==> config.mk <==
export PLATFORM = asap7
export DESIGN_NAME = alu_dispatch
export DESIGN_NICKNAME = d
export VERILOG_FILES = /design/src/rtl/alu_dispatch.sv
export SDC_FILE = /design/constraint.sdc
export NUM_CORES = 1
export LEC_CHECK = 0
export ABC_CLOCK_PERIOD_IN_PS = 460
export BUFFER_PORTS_ARGS = -buffer_cell BUFx2_ASAP7_75t_R
export CAP_MARGIN = 10
export CORE_UTILIZATION = 45
export CORNER = BC
export DETAILED_ROUTE_END_ITERATION = 6
export PLACE_DENSITY = 0.78
export SLEW_MARGIN = 15
export SYNTH_ARGS = -nofsm -noshare
export SYNTH_HDL_FRONTEND = slang
export SYNTH_SLANG_ARGS = --single-unit
==> constraint.sdc <==
# times in ps, capacitances in fF
create_clock -name clock -period 460 [get_ports clock]
set_clock_uncertainty 20 [all_clocks]
set_input_delay 46 -clock clock [delete_from_list [all_inputs] [get_ports clock]]
set_output_delay 46 -clock clock [all_outputs]
set_load 1 [all_outputs]
==> src/rtl/alu_dispatch.sv <==
// ---------------------------------------------------------------------------
// alu_dispatch
//   Issue-side partner of the ALU. Accepts a 32-bit LEGv8 instruction over a
//   valid/ready handshake and decodes it into the 4-bit ALU control code. It
//   fetches operands from the register file and drives the ALU inputs. After
//   the ALU's one-cycle registered latency it retires the result as one of:
//   a register write, a memory-address strobe, a branch decision, or an
//   illegal-instruction strobe.
//
//   Optional feature macro: ALU_DISPATCH_ILLEGAL_TRAP_EN
//     defined   : an illegal instruction pulses `illegal`, then the block
//                 parks in HALT (halted=1, instr_ready=0) until reset.
//     undefined : `illegal` pulses, the instruction is dropped, and `halted`
//                 is tied low.
//
//   Ports
//     clock, reset_n              clock (rising edge), async active-low reset
//     instr_valid/instr_ready     fetch handshake; instr is the word
//     rf_raddr1/2, rf_rdata1/2    combinational register-file read port
//     rf_we, rf_waddr, rf_wdata   single-cycle register write
//     alu_in_one/two, alu_opcode  ALU operands and control code (registered)
//     alu_result                  registered ALU result
//     mem_addr_valid, mem_addr,   LDUR/STUR effective-address strobe;
//     mem_is_load                 mem_is_load is 1 for LDUR, 0 for STUR
//     branch_taken, branch_offset CBZ taken strobe and byte offset
//     illegal, halted             undecodable-instruction strobe, sticky halt
// ---------------------------------------------------------------------------
module alu_dispatch (
    input  logic        clock,
    input  logic        reset_n,
    input  logic        instr_valid,
    output logic        instr_ready,
    input  logic [31:0] instr,
    output logic [4:0]  rf_raddr1,
    output logic [4:0]  rf_raddr2,
    input  logic [31:0] rf_rdata1,
    input  logic [31:0] rf_rdata2,
    output logic        rf_we,
    output logic [4:0]  rf_waddr,
    output logic [31:0] rf_wdata,
    output logic [31:0] alu_in_one,
    output logic [31:0] alu_in_two,
    output logic [3:0]  alu_opcode,
    input  logic [31:0] alu_result,
    output logic        mem_addr_valid,
    output logic [31:0] mem_addr,
    output logic        mem_is_load,
    output logic        branch_taken,
    output logic [31:0] branch_offset,
    output logic        illegal,
    output logic        halted
);

    localparam int DATA_W = 32;

    localparam logic [2:0] IDLE   = 3'd0;
    localparam logic [2:0] DECODE = 3'd1;
    localparam logic [2:0] EXEC   = 3'd2;
    localparam logic [2:0] WB     = 3'd3;
`ifdef ALU_DISPATCH_ILLEGAL_TRAP_EN
    localparam logic [2:0] HALT   = 3'd4;
`endif

    // Retire action chosen at decode time.
    localparam logic [1:0] KIND_REG = 2'd0;
    localparam logic [1:0] KIND_MEM = 2'd1;
    localparam logic [1:0] KIND_BR  = 2'd2;
    localparam logic [1:0] KIND_ILL = 2'd3;

    // Operand source selects.
    localparam logic [1:0] ONE_ZERO  = 2'd0;
    localparam logic [1:0] ONE_REG   = 2'd1;
    localparam logic [1:0] ONE_IMM16 = 2'd2;
    localparam logic [1:0] TWO_ZERO  = 2'd0;
    localparam logic [1:0] TWO_REG   = 2'd1;
    localparam logic [1:0] TWO_IMM9  = 2'd2;

    localparam logic [10:0] OP_ADD  = 11'b10001011000;
    localparam logic [10:0] OP_SUB  = 11'b11001011000;
    localparam logic [10:0] OP_AND  = 11'b10001010000;
    localparam logic [10:0] OP_ORR  = 11'b10101010000;
    localparam logic [10:0] OP_EOR  = 11'b11001010000;
    localparam logic [10:0] OP_MOVZ = 11'b11010010100;   // hw field fixed at 0
    localparam logic [10:0] OP_LDUR = 11'b11111000010;
    localparam logic [10:0] OP_STUR = 11'b11111000000;
    localparam logic [7:0]  OP_CBZ  = 8'b10110100;

    localparam logic [4:0]  XZR = 5'd31;

    function automatic logic signed [DATA_W-1:0] sextImm9(input logic [8:0] imm);
        return {{(DATA_W-9){imm[8]}}, imm};
    endfunction

    function automatic logic [DATA_W-1:0] zextImm16(input logic [15:0] imm);
        return {{(DATA_W-16){1'b0}}, imm};
    endfunction

    // Word offset to byte offset: sext(imm19) << 2.
    function automatic logic signed [DATA_W-1:0] branchOffset(input logic [18:0] imm);
        return {{(DATA_W-21){imm[18]}}, imm, 2'b00};
    endfunction

    logic [2:0]        state;
    logic [31:0]       instrP0;      // captured instruction
    logic [1:0]        kindP1;       // retire info latched at decode
    logic [4:0]        rdP1;
    logic              loadP1;
    logic [31:0]       offsetP1;

    logic [3:0]        decOp;
    logic [1:0]        decKind;
    logic              decLoad;
    logic [1:0]        decSrcOne;
    logic [1:0]        decSrcTwo;
    logic [31:0]       decOne;
    logic [31:0]       decTwo;
    logic [31:0]       readOne;
    logic [31:0]       readTwo;
    logic              handshake;

    // ---- decode of the captured instruction: addresses, opcode, sources
    always_comb begin
        decOp     = 4'b0000;
        decKind   = KIND_ILL;
        decLoad   = 1'b0;
        decSrcOne = ONE_ZERO;
        decSrcTwo = TWO_ZERO;
        rf_raddr1 = 5'd0;
        rf_raddr2 = 5'd0;
        case (instrP0[31:21])
            OP_ADD, OP_SUB, OP_AND, OP_ORR, OP_EOR: begin
                rf_raddr1 = instrP0[9:5];
                rf_raddr2 = instrP0[20:16];
                decSrcOne = ONE_REG;
                decSrcTwo = TWO_REG;
                decKind   = KIND_REG;
                case (instrP0[31:21])
                    OP_ADD:  decOp = 4'b0010;
                    OP_SUB:  decOp = 4'b1010;
                    OP_AND:  decOp = 4'b0110;
                    OP_ORR:  decOp = 4'b0100;
                    default: decOp = 4'b1001;
                endcase
            end
            OP_MOVZ: begin
                decOp     = 4'b1101;
                decSrcOne = ONE_IMM16;
                decKind   = KIND_REG;
            end
            OP_LDUR, OP_STUR: begin
                rf_raddr1 = instrP0[9:5];
                decOp     = 4'b0010;
                decSrcOne = ONE_REG;
                decSrcTwo = TWO_IMM9;
                decKind   = KIND_MEM;
                decLoad   = (instrP0[31:21] == OP_LDUR);
            end
            default: begin
                // CBZ decodes on a shorter 8-bit field, so it falls out of
                // the 11-bit match and is caught here.
                if (instrP0[31:24] == OP_CBZ) begin
                    rf_raddr1 = instrP0[4:0];
                    decOp     = 4'b0111;
                    decSrcOne = ONE_REG;
                    decKind   = KIND_BR;
                end
            end
        endcase
    end

    // XZR reads as zero regardless of what the register file returns.
    assign readOne = (rf_raddr1 == XZR) ? '0 : rf_rdata1;
    assign readTwo = (rf_raddr2 == XZR) ? '0 : rf_rdata2;

    always_comb begin
        decOne = '0;
        decTwo = '0;
        case (decSrcOne)
            ONE_REG:   decOne = readOne;
            ONE_IMM16: decOne = zextImm16(instrP0[20:5]);
            default:   decOne = '0;
        endcase
        case (decSrcTwo)
            TWO_REG:   decTwo = readTwo;
            TWO_IMM9:  decTwo = sextImm9(instrP0[20:12]);
            default:   decTwo = '0;
        endcase
    end

    // Ready in IDLE and WB; in WB of a trapping illegal instruction the
    // block is about to halt, so nothing new may be accepted.
    always_comb begin
        instr_ready = 1'b0;
        if (state == IDLE) begin
            instr_ready = 1'b1;
        end else if (state == WB) begin
`ifdef ALU_DISPATCH_ILLEGAL_TRAP_EN
            instr_ready = (kindP1 != KIND_ILL);
`else
            instr_ready = 1'b1;
`endif
        end
    end

    assign handshake = instr_valid & instr_ready;

`ifdef ALU_DISPATCH_ILLEGAL_TRAP_EN
    assign halted = (state == HALT);
`else
    assign halted = 1'b0;
`endif

    always_ff @(posedge clock or negedge reset_n) begin
        if (!reset_n) begin
            state          <= IDLE;
            instrP0        <= '0;
            kindP1         <= KIND_REG;
            rdP1           <= '0;
            loadP1         <= 1'b0;
            offsetP1       <= '0;
            alu_in_one     <= '0;
            alu_in_two     <= '0;
            alu_opcode     <= '0;
            rf_we          <= 1'b0;
            rf_waddr       <= '0;
            rf_wdata       <= '0;
            mem_addr_valid <= 1'b0;
            mem_addr       <= '0;
            mem_is_load    <= 1'b0;
            branch_taken   <= 1'b0;
            branch_offset  <= '0;
            illegal        <= 1'b0;
        end else begin
            rf_we          <= 1'b0;
            mem_addr_valid <= 1'b0;
            branch_taken   <= 1'b0;
            illegal        <= 1'b0;
            case (state)
                // ---- capture
                IDLE: begin
                    if (handshake) begin
                        instrP0 <= instr;
                        state   <= DECODE;
                    end
                end
                // ---- decode: operands to ALU, retire info latched
                DECODE: begin
                    alu_in_one <= decOne;
                    alu_in_two <= decTwo;
                    alu_opcode <= decOp;
                    kindP1     <= decKind;
                    rdP1       <= instrP0[4:0];
                    loadP1     <= decLoad;
                    offsetP1   <= branchOffset(instrP0[23:5]);
                    state      <= EXEC;
                end
                // ---- ALU samples its inputs
                EXEC: begin
                    state <= WB;
                end
                // ---- retire; strobes appear in the following cycle
                WB: begin
                    case (kindP1)
                        KIND_REG: begin
                            if (rdP1 != XZR) begin
                                rf_we    <= 1'b1;
                                rf_waddr <= rdP1;
                                rf_wdata <= alu_result;
                            end
                        end
                        KIND_MEM: begin
                            mem_addr_valid <= 1'b1;
                            mem_addr       <= alu_result;
                            mem_is_load    <= loadP1;
                        end
                        KIND_BR: begin
                            branch_taken  <= alu_result[0];
                            branch_offset <= offsetP1;
                        end
                        default: begin
                            illegal <= 1'b1;
                        end
                    endcase
                    if (handshake) begin
                        instrP0 <= instr;
                        state   <= DECODE;
`ifdef ALU_DISPATCH_ILLEGAL_TRAP_EN
                    end else if (kindP1 == KIND_ILL) begin
                        state <= HALT;
`endif
                    end else begin
                        state <= IDLE;
                    end
                end
`ifdef ALU_DISPATCH_ILLEGAL_TRAP_EN
                HALT: begin
                    state <= HALT;
                end
`endif
                default: begin
                    state <= IDLE;
                end
            endcase
        end
    end

endmodule

==> asap7_excerpts/config.mk <==
# Excerpt of asap7/config.mk
# A value set with ?= is a default, which the design's own settings replace.
export DONT_USE_CELLS          = *x1p*_ASAP7* *xp*_ASAP7*
export DONT_USE_CELLS          += SDF* ICG*
export IO_PLACER_H             ?= M4
export IO_PLACER_V             ?= M5
export PLACE_DENSITY ?= 0.60
export MIN_ROUTING_LAYER       ?= M2
export MIN_CLK_ROUTING_LAYER   ?= M4
export MAX_ROUTING_LAYER       ?= M7
==> asap7_excerpts/tech.lef <==
# Excerpt of asap7/lef/asap7_tech_1x_201209.lef
LAYER M2
  TYPE ROUTING ;
  DIRECTION HORIZONTAL ;
  WIDTH 0.018 ;
  PITCH 0.045 0.036 ;
END M2
LAYER M3
  TYPE ROUTING ;
  DIRECTION VERTICAL ;
  PITCH 0.036 ;
  WIDTH 0.018 ;
END M3
LAYER M4
  TYPE ROUTING ;
  DIRECTION HORIZONTAL ;
  PITCH 0.048 ;
  WIDTH 0.024 ;
END M4
LAYER M5
  TYPE ROUTING ;
  DIRECTION VERTICAL ;
  PITCH 0.048 ;
  WIDTH 0.024 ;
END M5
LAYER M6
  TYPE ROUTING ;
  DIRECTION HORIZONTAL ;
  PITCH 0.064 ;
  WIDTH 0.032 ;
END M6
LAYER M7
  TYPE ROUTING ;
  DIRECTION VERTICAL ;
  PITCH 0.064 ;
  WIDTH 0.032 ;
  TYPE ROUTING ;
  DIRECTION VERTICAL ;
END M7
# Excerpt of asap7/lef/asap7sc7p5t_28_R_1x_220121a.lef
SITE asap7sc7p5t
  CLASS CORE ;
  SIZE 0.054 BY 0.270 ;
END asap7sc7p5t
==> asap7_excerpts/setRC.tcl <==
# Excerpt of asap7/setRC.tcl
# Resistance in kohm and capacitance in fF, per um of wire. Final timing uses extracted values instead.
set_layer_rc -layer M2 -resistance 4.62311E-02 -capacitance 1.84542E-01
set_layer_rc -layer M3 -resistance 3.63251E-02 -capacitance 1.53955E-01
set_layer_rc -layer M4 -resistance 2.03083E-02 -capacitance 1.89434E-01
set_layer_rc -layer M5 -resistance 1.93005E-02 -capacitance 1.71593E-01
set_layer_rc -layer M6 -resistance 1.18619E-02 -capacitance 1.76146E-01
set_layer_rc -layer M7 -resistance 1.25311E-02 -capacitance 1.47030E-01
set_wire_rc -signal -resistance 3.23151E-02 -capacitance 1.73323E-01
set_wire_rc -clock -resistance 5.13971E-02 -capacitance 1.44549E-01
==> asap7_excerpts/cells.lib <==
/* Excerpt of the cell library that the flow read, with its values unchanged. Cells: for some kinds
   of gate, the type with the most instances after synthesis of run 1. Some cells of the worst setup
   path after layout of run 1 are included. Some of that path's arcs have their delay table, with
   only the index points near the path's slews and loads. The other tables are samples, cut to their
   first index points. Units and nominal conditions, the same in each file, are given once.
   Everything else is left out. */
/* asap7/lib/NLDM/asap7sc7p5t_AO_RVT_FF_nldm_211120.lib.gz */
library (asap7sc7p5t_AO_RVT_FF_nldm_211120) {
  delay_model : table_lookup;
  capacitive_load_unit (1,ff);
  leakage_power_unit : "1pW";
  time_unit : "1ps";
  voltage_unit : "1V";
  input_threshold_pct_fall : 50;
  input_threshold_pct_rise : 50;
  nom_temperature : 0;
  nom_voltage : 0.77;
  output_threshold_pct_fall : 50;
  output_threshold_pct_rise : 50;
  slew_lower_threshold_pct_fall : 10;
  slew_lower_threshold_pct_rise : 10;
  slew_upper_threshold_pct_fall : 90;
  slew_upper_threshold_pct_rise : 90;
  operating_conditions (PVT_0P77V_0C) {
    process : 1;
    temperature : 0;
    voltage : 0.77;
  }
  power_lut_template (power_template_7x7_x1) {
    variable_1 : input_transition_time;
    variable_2 : total_output_net_capacitance;
  }
  cell (AO21x1_ASAP7_75t_R) {
    area : 0.08748;
    leakage_power () {
      value : 82.0151;
    }
    pin (Y) {
      direction : output;
      function : "(A1 * A2) + (B)";
      internal_power () {
        related_pin : "B";
        when : "(!A1 * !A2)";
        rise_power (power_template_7x7_x1) {
          index_1 ("5, 10");
          index_2 ("0.72, 1.44");
          values ( \
            "0.124563, 0.130423", \
            "0.118582, 0.123404" \
          );
        }
      }
    }
    pin (A1) {
      direction : input;
      capacitance : 0.620008;
    }
    pin (A2) {
      direction : input;
      capacitance : 0.634173;
    }
    pin (B) {
      direction : input;
      capacitance : 0.634463;
    }
  }
}
/* asap7/lib/NLDM/asap7sc7p5t_INVBUF_RVT_FF_nldm_220122.lib.gz */
library (asap7sc7p5t_INVBUF_RVT_FF_nldm_211120) {
  lu_table_template (delay_template_7x7_x1) {
    variable_1 : input_net_transition;
    variable_2 : total_output_net_capacitance;
  }
  cell (BUFx2_ASAP7_75t_R) {
    area : 0.0729;
    pin (Y) {
      direction : output;
      function : "A";
      timing () {
        related_pin : "A";
        timing_sense : positive_unate;
        timing_type : combinational;
        cell_rise (delay_template_7x7_x1) {
          index_1 ("10, 20, 40");
          index_2 ("1.44, 2.88");
          values ( \
            "14.375, 16.6819", \
            "17.1077, 19.4002", \
            "20.8177, 23.184" \
          );
        }
      }
    }
    pin (A) {
      direction : input;
      capacitance : 0.577042;
    }
  }
  cell (INVx1_ASAP7_75t_R) {
    area : 0.04374;
    leakage_power () {
      value : 32.6162;
    }
    pin (Y) {
      direction : output;
      function : "!A";
      timing () {
        related_pin : "A";
        timing_sense : negative_unate;
        timing_type : combinational;
        cell_rise (delay_template_7x7_x1) {
          index_1 ("10, 20");
          index_2 ("0.72, 1.44, 2.88");
          values ( \
            "6.61307, 8.77241, 12.5882", \
            "8.68634, 11.5546, 16.0743" \
          );
        }
      }
    }
    pin (A) {
      direction : input;
      capacitance : 0.683716;
    }
  }
  cell (INVx2_ASAP7_75t_R) {
    area : 0.05832;
    pin (Y) {
      direction : output;
      function : "!A";
      timing () {
        related_pin : "A";
        timing_sense : negative_unate;
        timing_type : combinational;
        cell_fall (delay_template_7x7_x1) {
          index_1 ("40, 80, 160");
          index_2 ("1.44, 2.88");
          values ( \
            "8.81972, 12.6278", \
            "10.8972, 15.9492", \
            "13.0908, 19.7824" \
          );
        }
      }
    }
    pin (A) {
      direction : input;
      capacitance : 1.32045;
    }
  }
}
/* asap7/lib/NLDM/asap7sc7p5t_OA_RVT_FF_nldm_211120.lib.gz */
library (asap7sc7p5t_OA_RVT_FF_nldm_211120) {
  lu_table_template (delay_template_7x7_x1) {
    variable_1 : input_net_transition;
    variable_2 : total_output_net_capacitance;
  }
  cell (OA211x2_ASAP7_75t_R) {
    area : 0.11664;
    pin (Y) {
      direction : output;
      function : "(A1 * B * C) + (A2 * B * C)";
      timing () {
        related_pin : "A2";
        timing_sense : positive_unate;
        timing_type : combinational;
        cell_fall (delay_template_7x7_x1) {
          index_1 ("40, 80");
          index_2 ("1.44, 2.88, 5.76");
          values ( \
            "32.2548, 35.0184, 39.5436", \
            "40.6716, 43.6046, 48.3554" \
          );
        }
      }
    }
    pin (A1) {
      direction : input;
      capacitance : 0.541166;
    }
    pin (A2) {
      direction : input;
      capacitance : 0.570419;
    }
    pin (B) {
      direction : input;
      capacitance : 0.437017;
    }
    pin (C) {
      direction : input;
      capacitance : 0.447261;
    }
  }
}
/* asap7/lib/NLDM/asap7sc7p5t_SIMPLE_RVT_FF_nldm_211120.lib.gz */
library (asap7sc7p5t_SIMPLE_RVT_FF_nldm_250407) {
  lu_table_template (delay_template_7x7) {
    variable_1 : input_net_transition;
    variable_2 : total_output_net_capacitance;
  }
  cell (NOR2x1_ASAP7_75t_R) {
    area : 0.08748;
    cell_leakage_power : 45.8729;
    leakage_power () {
      value : 45.8729;
    }
    pin (Y) {
      direction : output;
      function : "(!A * !B)";
    }
    pin (A) {
      direction : input;
      capacitance : 1.08944;
    }
    pin (B) {
      direction : input;
      capacitance : 1.10419;
    }
  }
  cell (OR4x2_ASAP7_75t_R) {
    area : 0.11664;
    pin (Y) {
      direction : output;
      function : "(A) + (B) + (C) + (D)";
      timing () {
        related_pin : "A";
        timing_sense : positive_unate;
        timing_type : combinational;
        cell_fall (delay_template_7x7) {
          index_1 ("10, 20");
          index_2 ("2.88, 5.76");
          values ( \
            "32.2239, 37.4677", \
            "34.8224, 40.0703" \
          );
        }
      }
    }
    pin (A) {
      direction : input;
      capacitance : 0.656953;
    }
    pin (B) {
      direction : input;
      capacitance : 0.61397;
    }
    pin (C) {
      direction : input;
      capacitance : 0.611683;
    }
    pin (D) {
      direction : input;
      capacitance : 0.629715;
    }
  }
}
/* asap7/lib/NLDM/asap7sc7p5t_SEQ_RVT_FF_nldm_220123.lib */
library (asap7sc7p5t_SEQ_RVT_FF_nldm_220123) {
  lu_table_template (delay_template_7x7) {
    variable_1 : input_net_transition;
    variable_2 : total_output_net_capacitance;
  }
  power_lut_template (passive_power_template_7x1) {
    variable_1 : input_transition_time;
  }
  cell (DFFASRHQNx1_ASAP7_75t_R) {
    area : 0.37908;
    leakage_power () {
      value : 190.671;
    }
    pin (QN) {
      direction : output;
      function : "IQN";
      timing () {
        related_pin : "CLK";
        timing_sense : non_unate;
        timing_type : rising_edge;
        cell_rise (delay_template_7x7) {
          index_1 ("10, 20");
          index_2 ("5.76, 11.52, 23.04");
          values ( \
            "57.5094, 74.0094, 104.727", \
            "60.2201, 76.7139, 107.432" \
          );
        }
      }
    }
    pin (CLK) {
      direction : input;
      capacitance : 0.503152;
      internal_power () {
        when : "(!D * !RESETN * !SETN * !QN)";
        rise_power (passive_power_template_7x1) {
          index_1 ("5, 10");
          values ( \
            "0.3345, 0.32966" \
          );
        }
      }
    }
    pin (D) {
      direction : input;
      capacitance : 0.623429;
    }
    pin (RESETN) {
      direction : input;
      capacitance : 0.802909;
    }
    pin (SETN) {
      direction : input;
      capacitance : 1.16446;
    }
    ff (IQN,IQNN) {
      clear : "!SETN";
      clocked_on : "CLK";
      next_state : "!D";
      preset : "!RESETN";
    }
  }
}
# [The excerpt's cells in the synthesized netlist of run 1]
[synth_cell_usage] cell="DFFASRHQNx1" n=222 area_um2=84.156
[synth_cell_usage] cell="INVx1" n=187 area_um2=8.179
[synth_cell_usage] cell="AO21x1" n=125 area_um2=10.935
[synth_cell_usage] cell="NOR2x1" n=73 area_um2=6.386
[synth_cell_usage] cell="BUFx2" n=71 area_um2=5.176
[synth_cell_usage] cell="OA211x2" n=3 area_um2=0.350
[synth_cell_usage] cell="OR4x2" n=1 area_um2=0.117
[synth_cell_usage] cell="INVx2" n=1 area_um2=0.058
[synth_cell_usage] cell="types not in the excerpt (27)" n=303 area_um2=31.595
[synth_cell_usage] cell="all cells" n=986 area_um2=146.952

# [Cell delays on the worst setup path of the routed design of run 1]
# With extracted wires. A load is pins plus wire; the timer also models wire resistance, so a delay can differ from the table's value at that load.
[layout_path_start] path_type="reg2out" launch_clk_at_ps=72.7
[layout_arcs] cell="DFFASRHQNx1" arc="CLK->QN" edge_in_out="rise->rise" input_wire_delay_ps=0.0 input_transition_ps=13.3 fanout=5 output_load_fF=6.05 arc_delay_ps=58.8
[layout_arcs] cell="INVx2" arc="A->Y" edge_in_out="rise->fall" input_wire_delay_ps=0.8 input_transition_ps=46.6 fanout=3 output_load_fF=2.83 arc_delay_ps=12.9
[layout_arcs] cell="OR4x2" arc="A->Y" edge_in_out="fall->fall" input_wire_delay_ps=0.1 input_transition_ps=16.8 fanout=6 output_load_fF=5.25 arc_delay_ps=37.9
[layout_arcs] cell="OR5x1" arc="E->Y" edge_in_out="fall->fall" input_wire_delay_ps=0.8 input_transition_ps=23.5 fanout=10 output_load_fF=11.39 arc_delay_ps=64.7
[layout_arcs] cell="OA211x2" arc="A2->Y" edge_in_out="fall->fall" input_wire_delay_ps=1.1 input_transition_ps=66.6 fanout=2 output_load_fF=1.55 arc_delay_ps=38.0
[layout_arcs] cell="INVx1" arc="A->Y" edge_in_out="fall->rise" input_wire_delay_ps=0.1 input_transition_ps=11.7 fanout=1 output_load_fF=1.13 arc_delay_ps=8.2
[layout_arcs] cell="BUFx2" arc="A->Y" edge_in_out="rise->rise" input_wire_delay_ps=0.2 input_transition_ps=10.1 fanout=1 output_load_fF=1.25 arc_delay_ps=14.1
[layout_path_end] arrival_ps=310.5 required_ps=394.0 slack_ps=83.5

==> results of run 1 <==
[routing by layer]
metal / part of all wire [%] / up-vias / global-route usage, % / routed length [um]
M1: - / 4800 / - / -
M2: 29 / 7040 / 25.6 / 1270
M3: 51 / 1439 / 24.0 / 2230
M4: 16 / 242 / 4.13 / 689
M5: 4.4 / 2 / 2.87 / 195
M6: 0 / 0 / 0 / 0
M7: 0 / - / 0 / 0
[layout make-up]
| cell class | instances | area (um^2) |
|---|---|---|
| fill | 1307 | 104 |
| sequential | 222 | 84.2 |
| timing repair buffer | 767 | 56.5 |
| multi-input combinational | 498 | 48.7 |
| tie | 225 | 9.84 |
| inverter | 188 | 8.24 |
| clock buffer | 38 | 5.77 |
| tap | 132 | 3.85 |
| clock inverter | 1 | 0.0729 |
[report_power, final]
part / switching [mW] / internal (mW) / leakage [nW]
Combinational: 0.748 / 0.878 / 73.5
Sequential: 0.235 / 1.06 / 24.7
Clock: 0.251 / 0.315 / 4.92
Total: 1.23 / 2.26 / 103
[worst max-delay path by stage]
stage	from	to	slack, ps
6_report	instrP0[24]$_DFFE_PN0P_	rf_raddr1[4]	83
5_1_grt	instrP0[24]$_DFFE_PN0P_	rf_raddr1[4]	74
4_1_cts	instrP0[24]$_DFFE_PN0P_	rf_raddr1[4]	86
3_5_place_dp	instrP0[24]$_DFFE_PN0P_	alu_in_one[17]$_DFFE_PN0P_	125
3_3_place_gp	instrP0[24]$_DFFE_PN0P_	alu_in_one[31]$_DFFE_PN0P_	129
2_1_floorplan	instrP0[24]$_DFFE_PN0P_	alu_in_one[28]$_DFFE_PN0P_	181
[critical path, stage by stage, from the launching register on]
cell and delay, ps:
DFFASRHQNx1 59, INVx2 13, OR4x2 38, OR5x1 65, OA211x2 38, INVx1 8, BUFx2 14
[kinds of logic (layout without fill, tap and decap cells)]
group                    Yosys count  after routing
AO/OA/AOI/OAI                    283            283
AND/OR/NAND/NOR                  213            213
adder cells (fa/ha/maj)            1              1
other                              2            225
flip-flops                       222            222
buffers and inverters            264            994
XOR/XNOR                           1              1
[state kept, by name, summed over array words and instances, names as in the netlist, 2 cells and up]
| signal | count |
|---|---|
| state | 2 |
| alu_in_one | 32 |
| rf_wdata | 32 |
| mem_addr | 32 |
| rdP1 | 5 |
| kindP1 | 2 |
| branch_offset | 19 |
| rf_waddr | 5 |
| instrP0 | 32 |
| alu_opcode | 4 |
| offsetP1 | 19 |
| alu_in_two | 32 |
[synthesized netlist by cell type (2+ instances only)]
master	n
DFFASRHQNx1	222
INVx1	187
AO21x1	125
NOR2x1	73
BUFx2	71
OA21x2	70
AND3x1	48
NAND2x1	39
OR3x1	25
OAI21x1	19
AO21x2	16
AOI21x1	16
AO22x2	14
AO221x1	9
OR4x1	7
OR2x2	6
OR5x1	6
AND2x2	5
BUFx6f	5
OAI22x1	4
OA211x2	3
AO22x1	2
AOI22x1	2
[per-stage QoR]
stage	utilization [%]	cells
floorplan	-	1209
CTS	64.8	1954
detailed placement	55.6	1587
global placement	55.6	1587
finish	67.6	2071
global route	67.6	2071
==> out/results.ini, run 1 <==
[status]
status=finished with violations
violations=hold timing

[clock_tree]
htree_levels=1
cts_resized=0
cts_hold_buf=328
cts_buffer_depth=3
cts_setup_buffers=0
insertion_delay_ps=72
cts_tree=done
cts.clk_slew.worst_paths_ps=13
cts_num_sinks=222
root_buffer=BUFx4
cts-buffers-inserted=25

[routing]
dr.pass1.iters=4
drc=0
ant_nets=0
viasPerCell=6.53
wl_per_cell_um=2.12
first_iter_violations=296
wl_um=4390
vias=13500

[yosys]
yosysSeqAreaShare_pct=57.3
yosysWarnings=1
synth_cell_types=35
syn_inst=986
async_reset_ff_share_pct=100
ys.flop_type=DFFASRHQNx1
synthSimpleGateAreaFrac_pct=13.0
syn_area_um2=147
synth.ff_latch_count=222
avgSynthCellArea_um2=0.149
synth-compound-area-share_pct=19.9
yosys.area.top_type=DFFASRHQNx1
synth_area_leaders=DFFASRHQNx1 57%, AO21x1 7.4%, INVx1 5.6%
synth_top_area_share_pct=57.3
synthAdderAreaFrac_pct=0.0893
synth_comb_area_leader=compound AO/OA/AOI/OAI gates
synth_xor_area_share_pct=0.109

[setup_path]
worstRegToRegCells=8
arrival_ps=311
cp.required_ps=394
crit_path_start_kind=flop
cp_max_fo=10
rrSetupSlack_ps=92
critPathKind=reg -> out
r2r_end=alu_in_one[16]$_DFFE_PN0P_
critPathCaptureType=primary output
r2r-start=instrP0[24]$_DFFE_PN0P_

[floorplanning]
dieArea_um2=403
die_w_um=20.1
die_h_um=20.1
core-area_um2=321
initial_core_util_pct=45.7
pin_count=317
rows=66

[run]
max_cap_viol_count=0

[grt]
grt_max_degree=85
grt_pass1_wl_um=6140
track_usage_pct=11.6
grt_pass1_vias=11800
overflow=0

[cells_and_area]
layout.cells.most_common=BUFx2
nNetsFinal=2058
diodes=0
final_cell_mix=763 x BUFx2, 222 x DFFASRHQNx1, 222 x TIEHIx1
final_layout_size_suffix_gt1_share_pct=48.0
final_area_um2=217
syn_to_final_growth_pct=47.7

[timing]
relSlewSlack_pct=23.1
hold_viol=4
tns_ps=0
period_needed_ps=377
setup_slack_ps=83.5
max_slew.worst_pin.slew_ps=246
max_freq_mhz=2660
finalSetupViolCount=0
period_share_pct=81.9
maxSlewViolCount=0
hold_slack_ps=-0.838
rsz0062_at_grt=no

[placed_design]
pre_cts_ws_ps=125
gp_congestion=0.576
io_buffers=313
postPlaceCellArea_um2=179
dp_hpwl_um=2480

[power]
p_total_mw=3.49
peakVddDrop_uv=4160
power_leakage_nw=103
pwr_density_cell_nw_per_um2=16100

[min_path]
hold_path_class=in -> async

Power figures use the tool's default switching activity.
==> run 2: changes to the inputs <==
ABC_CLOCK_PERIOD_IN_PS = 330   (was 460)
PLACE_DENSITY = 0.81   (was 0.78)
clock period = 330 ps   (was 460 ps; I/O delays follow)
==> out/results.ini, run 2 (same netlist as run 1, synthesis figures left out) <==
[clock_tree]
root_buffer=BUFx4
htree_levels=1  ; unchanged
cts.clk_slew.worst_paths_ps=13  ; about the same
cts_tree=done
insertion_delay_ps=74  ; +2 ps
cts_buffer_depth=3  ; unchanged
cts-buffers-inserted=26  ; +4.0%
cts_num_sinks=222  ; unchanged

[cells_and_area]
nNetsFinal=2230  ; +8.4%
final_layout_size_suffix_gt1_share_pct=52.4  ; +4.4 points
syn_to_final_growth_pct=57.1
final_cell_mix=920 x BUFx2, 222 x DFFASRHQNx1, 222 x TIEHIx1
fill_cells=1154  ; -12%
diodes=0  ; unchanged
layout.cells.most_common=BUFx2
finish.utilization_pct=71.8  ; +4.3 points

[setup_path]
r2r_end=alu_in_two[13]$_DFFE_PN0P_
rrSetupSlack_ps=9  ; -83 ps
r2r-start=instrP0[23]$_DFFE_PN0P_
critPathKind=reg -> reg
crit_path_start_kind=flop
arrival_ps=358  ; +48 ps
cp_max_fo=32  ; +22
cpMaxStageDelayCell=DFFASRHQNx1
slowest_delay_ps=49  ; -15 ps
critPathCaptureType=flop
worstRegToRegCells=10  ; +2
crit_chain=INVx1 > OR5x1 > OR3x1 > BUFx3 > NOR2x1 > BUFx3 > AO21x1 > BUFx2 > OA21x2 > BUFx2
cp.required_ps=367  ; -27 ps

[timing]
period_needed_ps=321
hold_viol=0  ; -4
tns_ps=0  ; unchanged
relSlewSlack_pct=25.0  ; +1.9 points
max_slew.worst_pin.slew_ps=240  ; -6.07 ps
period_share_pct=97.2
max_freq_mhz=3120
maxSlewViolCount=0  ; unchanged
finalSetupViolCount=0  ; unchanged

[min_path]
hold_path_end=alu_in_one[10]$_DFFE_PN0P_
hold_path_class=in -> reg
hold_start=rf_rdata1[10]
hold_path_depth=6

[power]
p_total_mw=5.20  ; +49%
peakVddDrop_uv=6290  ; +51%
power_leakage_nw=112  ; +8.9%
pwr_density_cell_nw_per_um2=22500  ; +40%

[routing]
vias=14900  ; +10%
viasPerCell=6.63  ; +1.6%
drc=0  ; unchanged
dr.pass1.iters=4  ; unchanged
first_iter_violations=483  ; +63%
wl_m3_um=2670  ; +19%
wl_um=5160  ; +17%
wl_per_cell_um=2.29  ; +8.2%
dr_wl_m4_um=789  ; +15%
ant_nets=0  ; unchanged
m2_length_um=1360  ; +7.1%

[floorplanning]
dieArea_um2=403  ; unchanged
rows=66  ; unchanged
die_h_um=20.1  ; unchanged
die_w_um=20.1  ; unchanged
pin_count=317  ; unchanged
initial_core_util_pct=45.7  ; unchanged
core-area_um2=321  ; unchanged

[grt]
grt_max_degree=74  ; -13%
track_usage_pct=11.9  ; +0.31 points
overflow=0  ; unchanged
grt_pass1_vias=12100  ; +2.4%
grt_pass1_wl_um=6300  ; +2.6%

[status]
status=finished clean

[placed_design]
io_buffers=313  ; unchanged
gp_congestion=0.581  ; +0.87%
dp_hpwl_um=2560  ; +3.3%

[run]
max_cap_viol_count=0  ; unchanged

run 2: worst max-delay path by stage:
stage | depth (start not counted) | slack (ps) | end | startpoint
2_1_floorplan | 9 | 51 | alu_in_one[28]$_DFFE_PN0P_ | instrP0[24]$_DFFE_PN0P_
3_3_place_gp | 8 | 33 | alu_in_one[30]$_DFFE_PN0P_ | instrP0[25]$_DFFE_PN0P_
3_5_place_dp | 8 | 29 | alu_in_one[31]$_DFFE_PN0P_ | instrP0[25]$_DFFE_PN0P_
4_1_cts | 6 | 6 | rf_raddr1[2] | instrP0[21]$_DFFE_PN0P_
5_1_grt | 6 | -1 | rf_raddr1[2] | instrP0[25]$_DFFE_PN0P_
6_report | 10 | 9 | alu_in_two[13]$_DFFE_PN0P_ | instrP0[23]$_DFFE_PN0P_
run 2: stage by stage:
step                area [um^2]  std cells  hold slack (ps)  setup WS, ps
finish                      231       2248             2.16          9.15
global route                231       2248            -1.01         -1.26
CTS                         211       1981            -38.9          6.06
detailed placement          180       1605             20.4          28.5
global placement            180       1605             19.6          32.8
floorplan                   157       1209            -3.90          51.5
run 2: layer usage:
metal	vias up	global-route usage (%)	share of wire (%)
M7	-	0	0.097
M6	4	0	0
M5	4	2.89	6.4
M4	323	4.27	15
M3	1793	25.4	52
M2	7638	25.4	26
M1	5149	-	-
run 2: layout make-up:
| type | instances | area (um^2) | share of cell area (%) |
|---|---|---|---|
| Sequential cell | 222 | 84.2 | 36.4 |
| Timing Repair Buffer | 938 | 69.3 | 30.0 |
| Multi-Input combinational cell | 498 | 48.9 | 21.2 |
| Tie cell | 225 | 9.84 | 4.26 |
| Inverter | 188 | 8.24 | 3.57 |
| Clock buffer | 44 | 6.59 | 2.85 |
| Tap cell | 132 | 3.85 | 1.67 |
| Clock inverter | 1 | 0.0729 | 0.0316 |
run 2: repair_timing:
| action | CTS | global route |
|---|---|---|
| resized for setup | 0 | 4 |
| hold buffers | 331 | 266 |
| setup endpoints to repair | 0 | 10 |
| hold endpoints to repair | 227 | 194 |
| setup buffers | 0 | 1 |
run 2: power breakdown:
group,internal (mW),switching [mW],total [mW]
registers,1.48,0.329,1.81
logic,1.36,1.16,2.52
clock network,0.502,0.369,0.871
total,3.34,1.86,5.20
run 2: worst max-delay path, delay by kind of cell (launching register included):
family / cells / cell delay [ps]
DFF: 1 / 49
buffers and inverters: 5 / 102
and+or+nand+nor: 3 / 82
AOI/OAI and AO/OA: 2 / 38
==> run 3: changes to the inputs <==
==> constraint.sdc (replaced) <==
# times in ps, capacitances in fF
create_clock -name clock -period 330 [get_ports clock]
set_clock_uncertainty 20 [all_clocks]
set_input_delay 16.5 -clock clock [delete_from_list [all_inputs] [get_ports clock]]
set_output_delay 16.5 -clock clock [all_outputs]
set_load 1 [all_outputs]
==> out/results.ini, run 3 (same netlist as run 1, synthesis figures left out) <==
[status]
status=finished with violations
violations=hold timing, setup timing

[timing]
max_freq_mhz=2960  ; -4.9%
hold_viol=16  ; +16
hold_slack_ps=-4.18  ; -6.34 ps
max_slew.worst_pin.slew_ps=224  ; -16.0 ps
tns_ps=-24.9  ; -24.9 ps
setup_slack_ps=-7.31  ; -16.5 ps
maxSlewViolCount=0  ; unchanged
relSlewSlack_pct=30.0  ; +5.0 points
period_share_pct=102  ; +5.0 points
period_needed_ps=337  ; +16.5 ps
finalSetupViolCount=10  ; +10

[setup_path]
cp_max_fo=32  ; unchanged
crit_chain=INVx1 > OR4x2 > OR5x1 > OA211x2 > AO221x1 > AND3x2 > AO22x1
critPathCaptureType=flop
path_buf_inv=1  ; -4
critPathTopFamily=simple AND/OR/NAND/NOR gates
slowest_delay_ps=54  ; +5 ps
cpMaxStageDelayCell=DFFASRHQNx1
critPathKind=reg -> reg
cp.required_ps=375  ; +7 ps
arrival_ps=382  ; +24 ps
crit_path_start_kind=flop

[clock_tree]
cts_hold_buf=332  ; +0.30%
htree_levels=1  ; unchanged
cts-buffers-inserted=25  ; -3.8%
root_buffer=BUFx4
cts_tree=done
cts_setup_buffers=0  ; unchanged
cts_num_sinks=222  ; unchanged
cts_buffer_depth=3  ; unchanged
cts_resized=0  ; unchanged
cts.clk_slew.worst_paths_ps=14  ; about the same
insertion_delay_ps=74  ; about the same

[grt]
grt_pass1_wl_um=6320  ; +0.32%
track_usage_pct=12.0  ; +0.12 points
grt_max_degree=66  ; -11%
overflow=0  ; unchanged
grt_pass1_vias=11900  ; -1.5%

[cells_and_area]
finish.utilization_pct=74.5  ; +2.7 points
final_layout_size_suffix_gt1_share_pct=55.0  ; +2.5 points
final_cell_count_no_fill=2372  ; +5.5%
diodes=0  ; unchanged
syn_to_final_growth_pct=63.0
final_cell_mix=1047 x BUFx2, 222 x DFFASRHQNx1, 222 x TIEHIx1
layout.cells.most_common=BUFx2
final_area_um2=239  ; +3.7%
nNetsFinal=2358  ; +5.7%
fill_cells=1133  ; -1.8%

[run]
max_cap_viol_count=0  ; unchanged

[power]
pwr_density_cell_nw_per_um2=22000  ; -2.5%
peakVddDrop_uv=6070  ; -3.5%
p_total_mw=5.26  ; +1.2%
power_leakage_nw=117  ; +3.9%

[min_path]
hold_path_class=in -> reg

[placed_design]
io_buffers=313  ; unchanged
dpl.cell_count=1604  ; -0.062%
postPlaceCellArea_um2=180  ; about the same
gp_congestion=0.591  ; +1.6%
pre_cts_ws_ps=24.2  ; -4.32 ps
dp_hpwl_um=2520  ; -1.4%

[floorplanning]
core-area_um2=321  ; unchanged
die_h_um=20.1  ; unchanged
rows=66  ; unchanged
dieArea_um2=403  ; unchanged
initial_core_util_pct=45.7  ; unchanged
pin_count=317  ; unchanged
die_w_um=20.1  ; unchanged

[routing]
dr.pass1.iters=4  ; unchanged
drc=0  ; unchanged
first_iter_violations=366  ; -24%
ant_nets=0  ; unchanged
wl_per_cell_um=2.43  ; +5.9%
viasPerCell=6.69  ; +0.91%
wl_um=5760  ; +12%
vias=15900  ; +6.5%

-- run 3: cell types whose count changed in the layout (fill, tap and decap cells not counted), sizes merged --
cell	delta
BUF	+123
INV	+1
-- run 3: metal layers --
layer | share of wire [%] | GRT usage [%] | up-vias | wire [um]
M7 | 0.10 | 0 | - | 6
M6 | 0.035 | 0 | 2 | 2
M5 | 9.2 | 3.43 | 8 | 529
M4 | 15 | 3.99 | 464 | 880
M3 | 51 | 25.2 | 1955 | 2910
M2 | 25 | 26.0 | 8046 | 1430
M1 | - | - | 5401 | -
-- run 3: layout make-up --
class	instances	area (um^2)	share of cell area [%]
clock buffers	38	5.89	2.46
well taps	132	3.85	1.61
inverters	188	8.24	3.44
tie cells	225	9.84	4.11
flip-flops and latches	222	84.2	35.1
repair buffers	1067	78.7	32.8
multi-input cells	498	48.7	20.3
clock inverters	2	0.160	0.0670
-- run 3: worst paths after layout --
check / from / to / slack, ps / cells past startpoint
worst max-delay path: instrP0[25]$_DFFE_PN0P_ / alu_in_one[16]$_DFFE_PN0P_ / -7 / 7
worst max register to register: instrP0[25]$_DFFE_PN0P_ / alu_in_one[16]$_DFFE_PN0P_ / -7 / 7
min in group asynchronous: reset_n / rf_wdata[2]$_DFFE_PN0P_ / 3 / 6
worst min-delay path: rf_rdata2[28] / alu_in_two[28]$_DFFE_PN0P_ / -4 / 7
worst min register to register: loadP1$_DFFE_PN0P_ / loadP1$_DFFE_PN0P_ / 20 / 1
max in group asynchronous: reset_n / offsetP1[20]$_DFFE_PN0P_ / 222 / 5
-- run 3: where the power goes --
part	internal [mW]	leakage [nW]	switching (mW)
clock	0.454	5.14	0.375
sequential	1.48	24.7	0.332
combinational	1.40	86.8	1.22
total	3.34	117	1.93
-- run 3: tightest hold or removal path, delay by kind of cell --
kind	cells	cell delay [ps]
compound gates	2	24
buf+inv	5	59
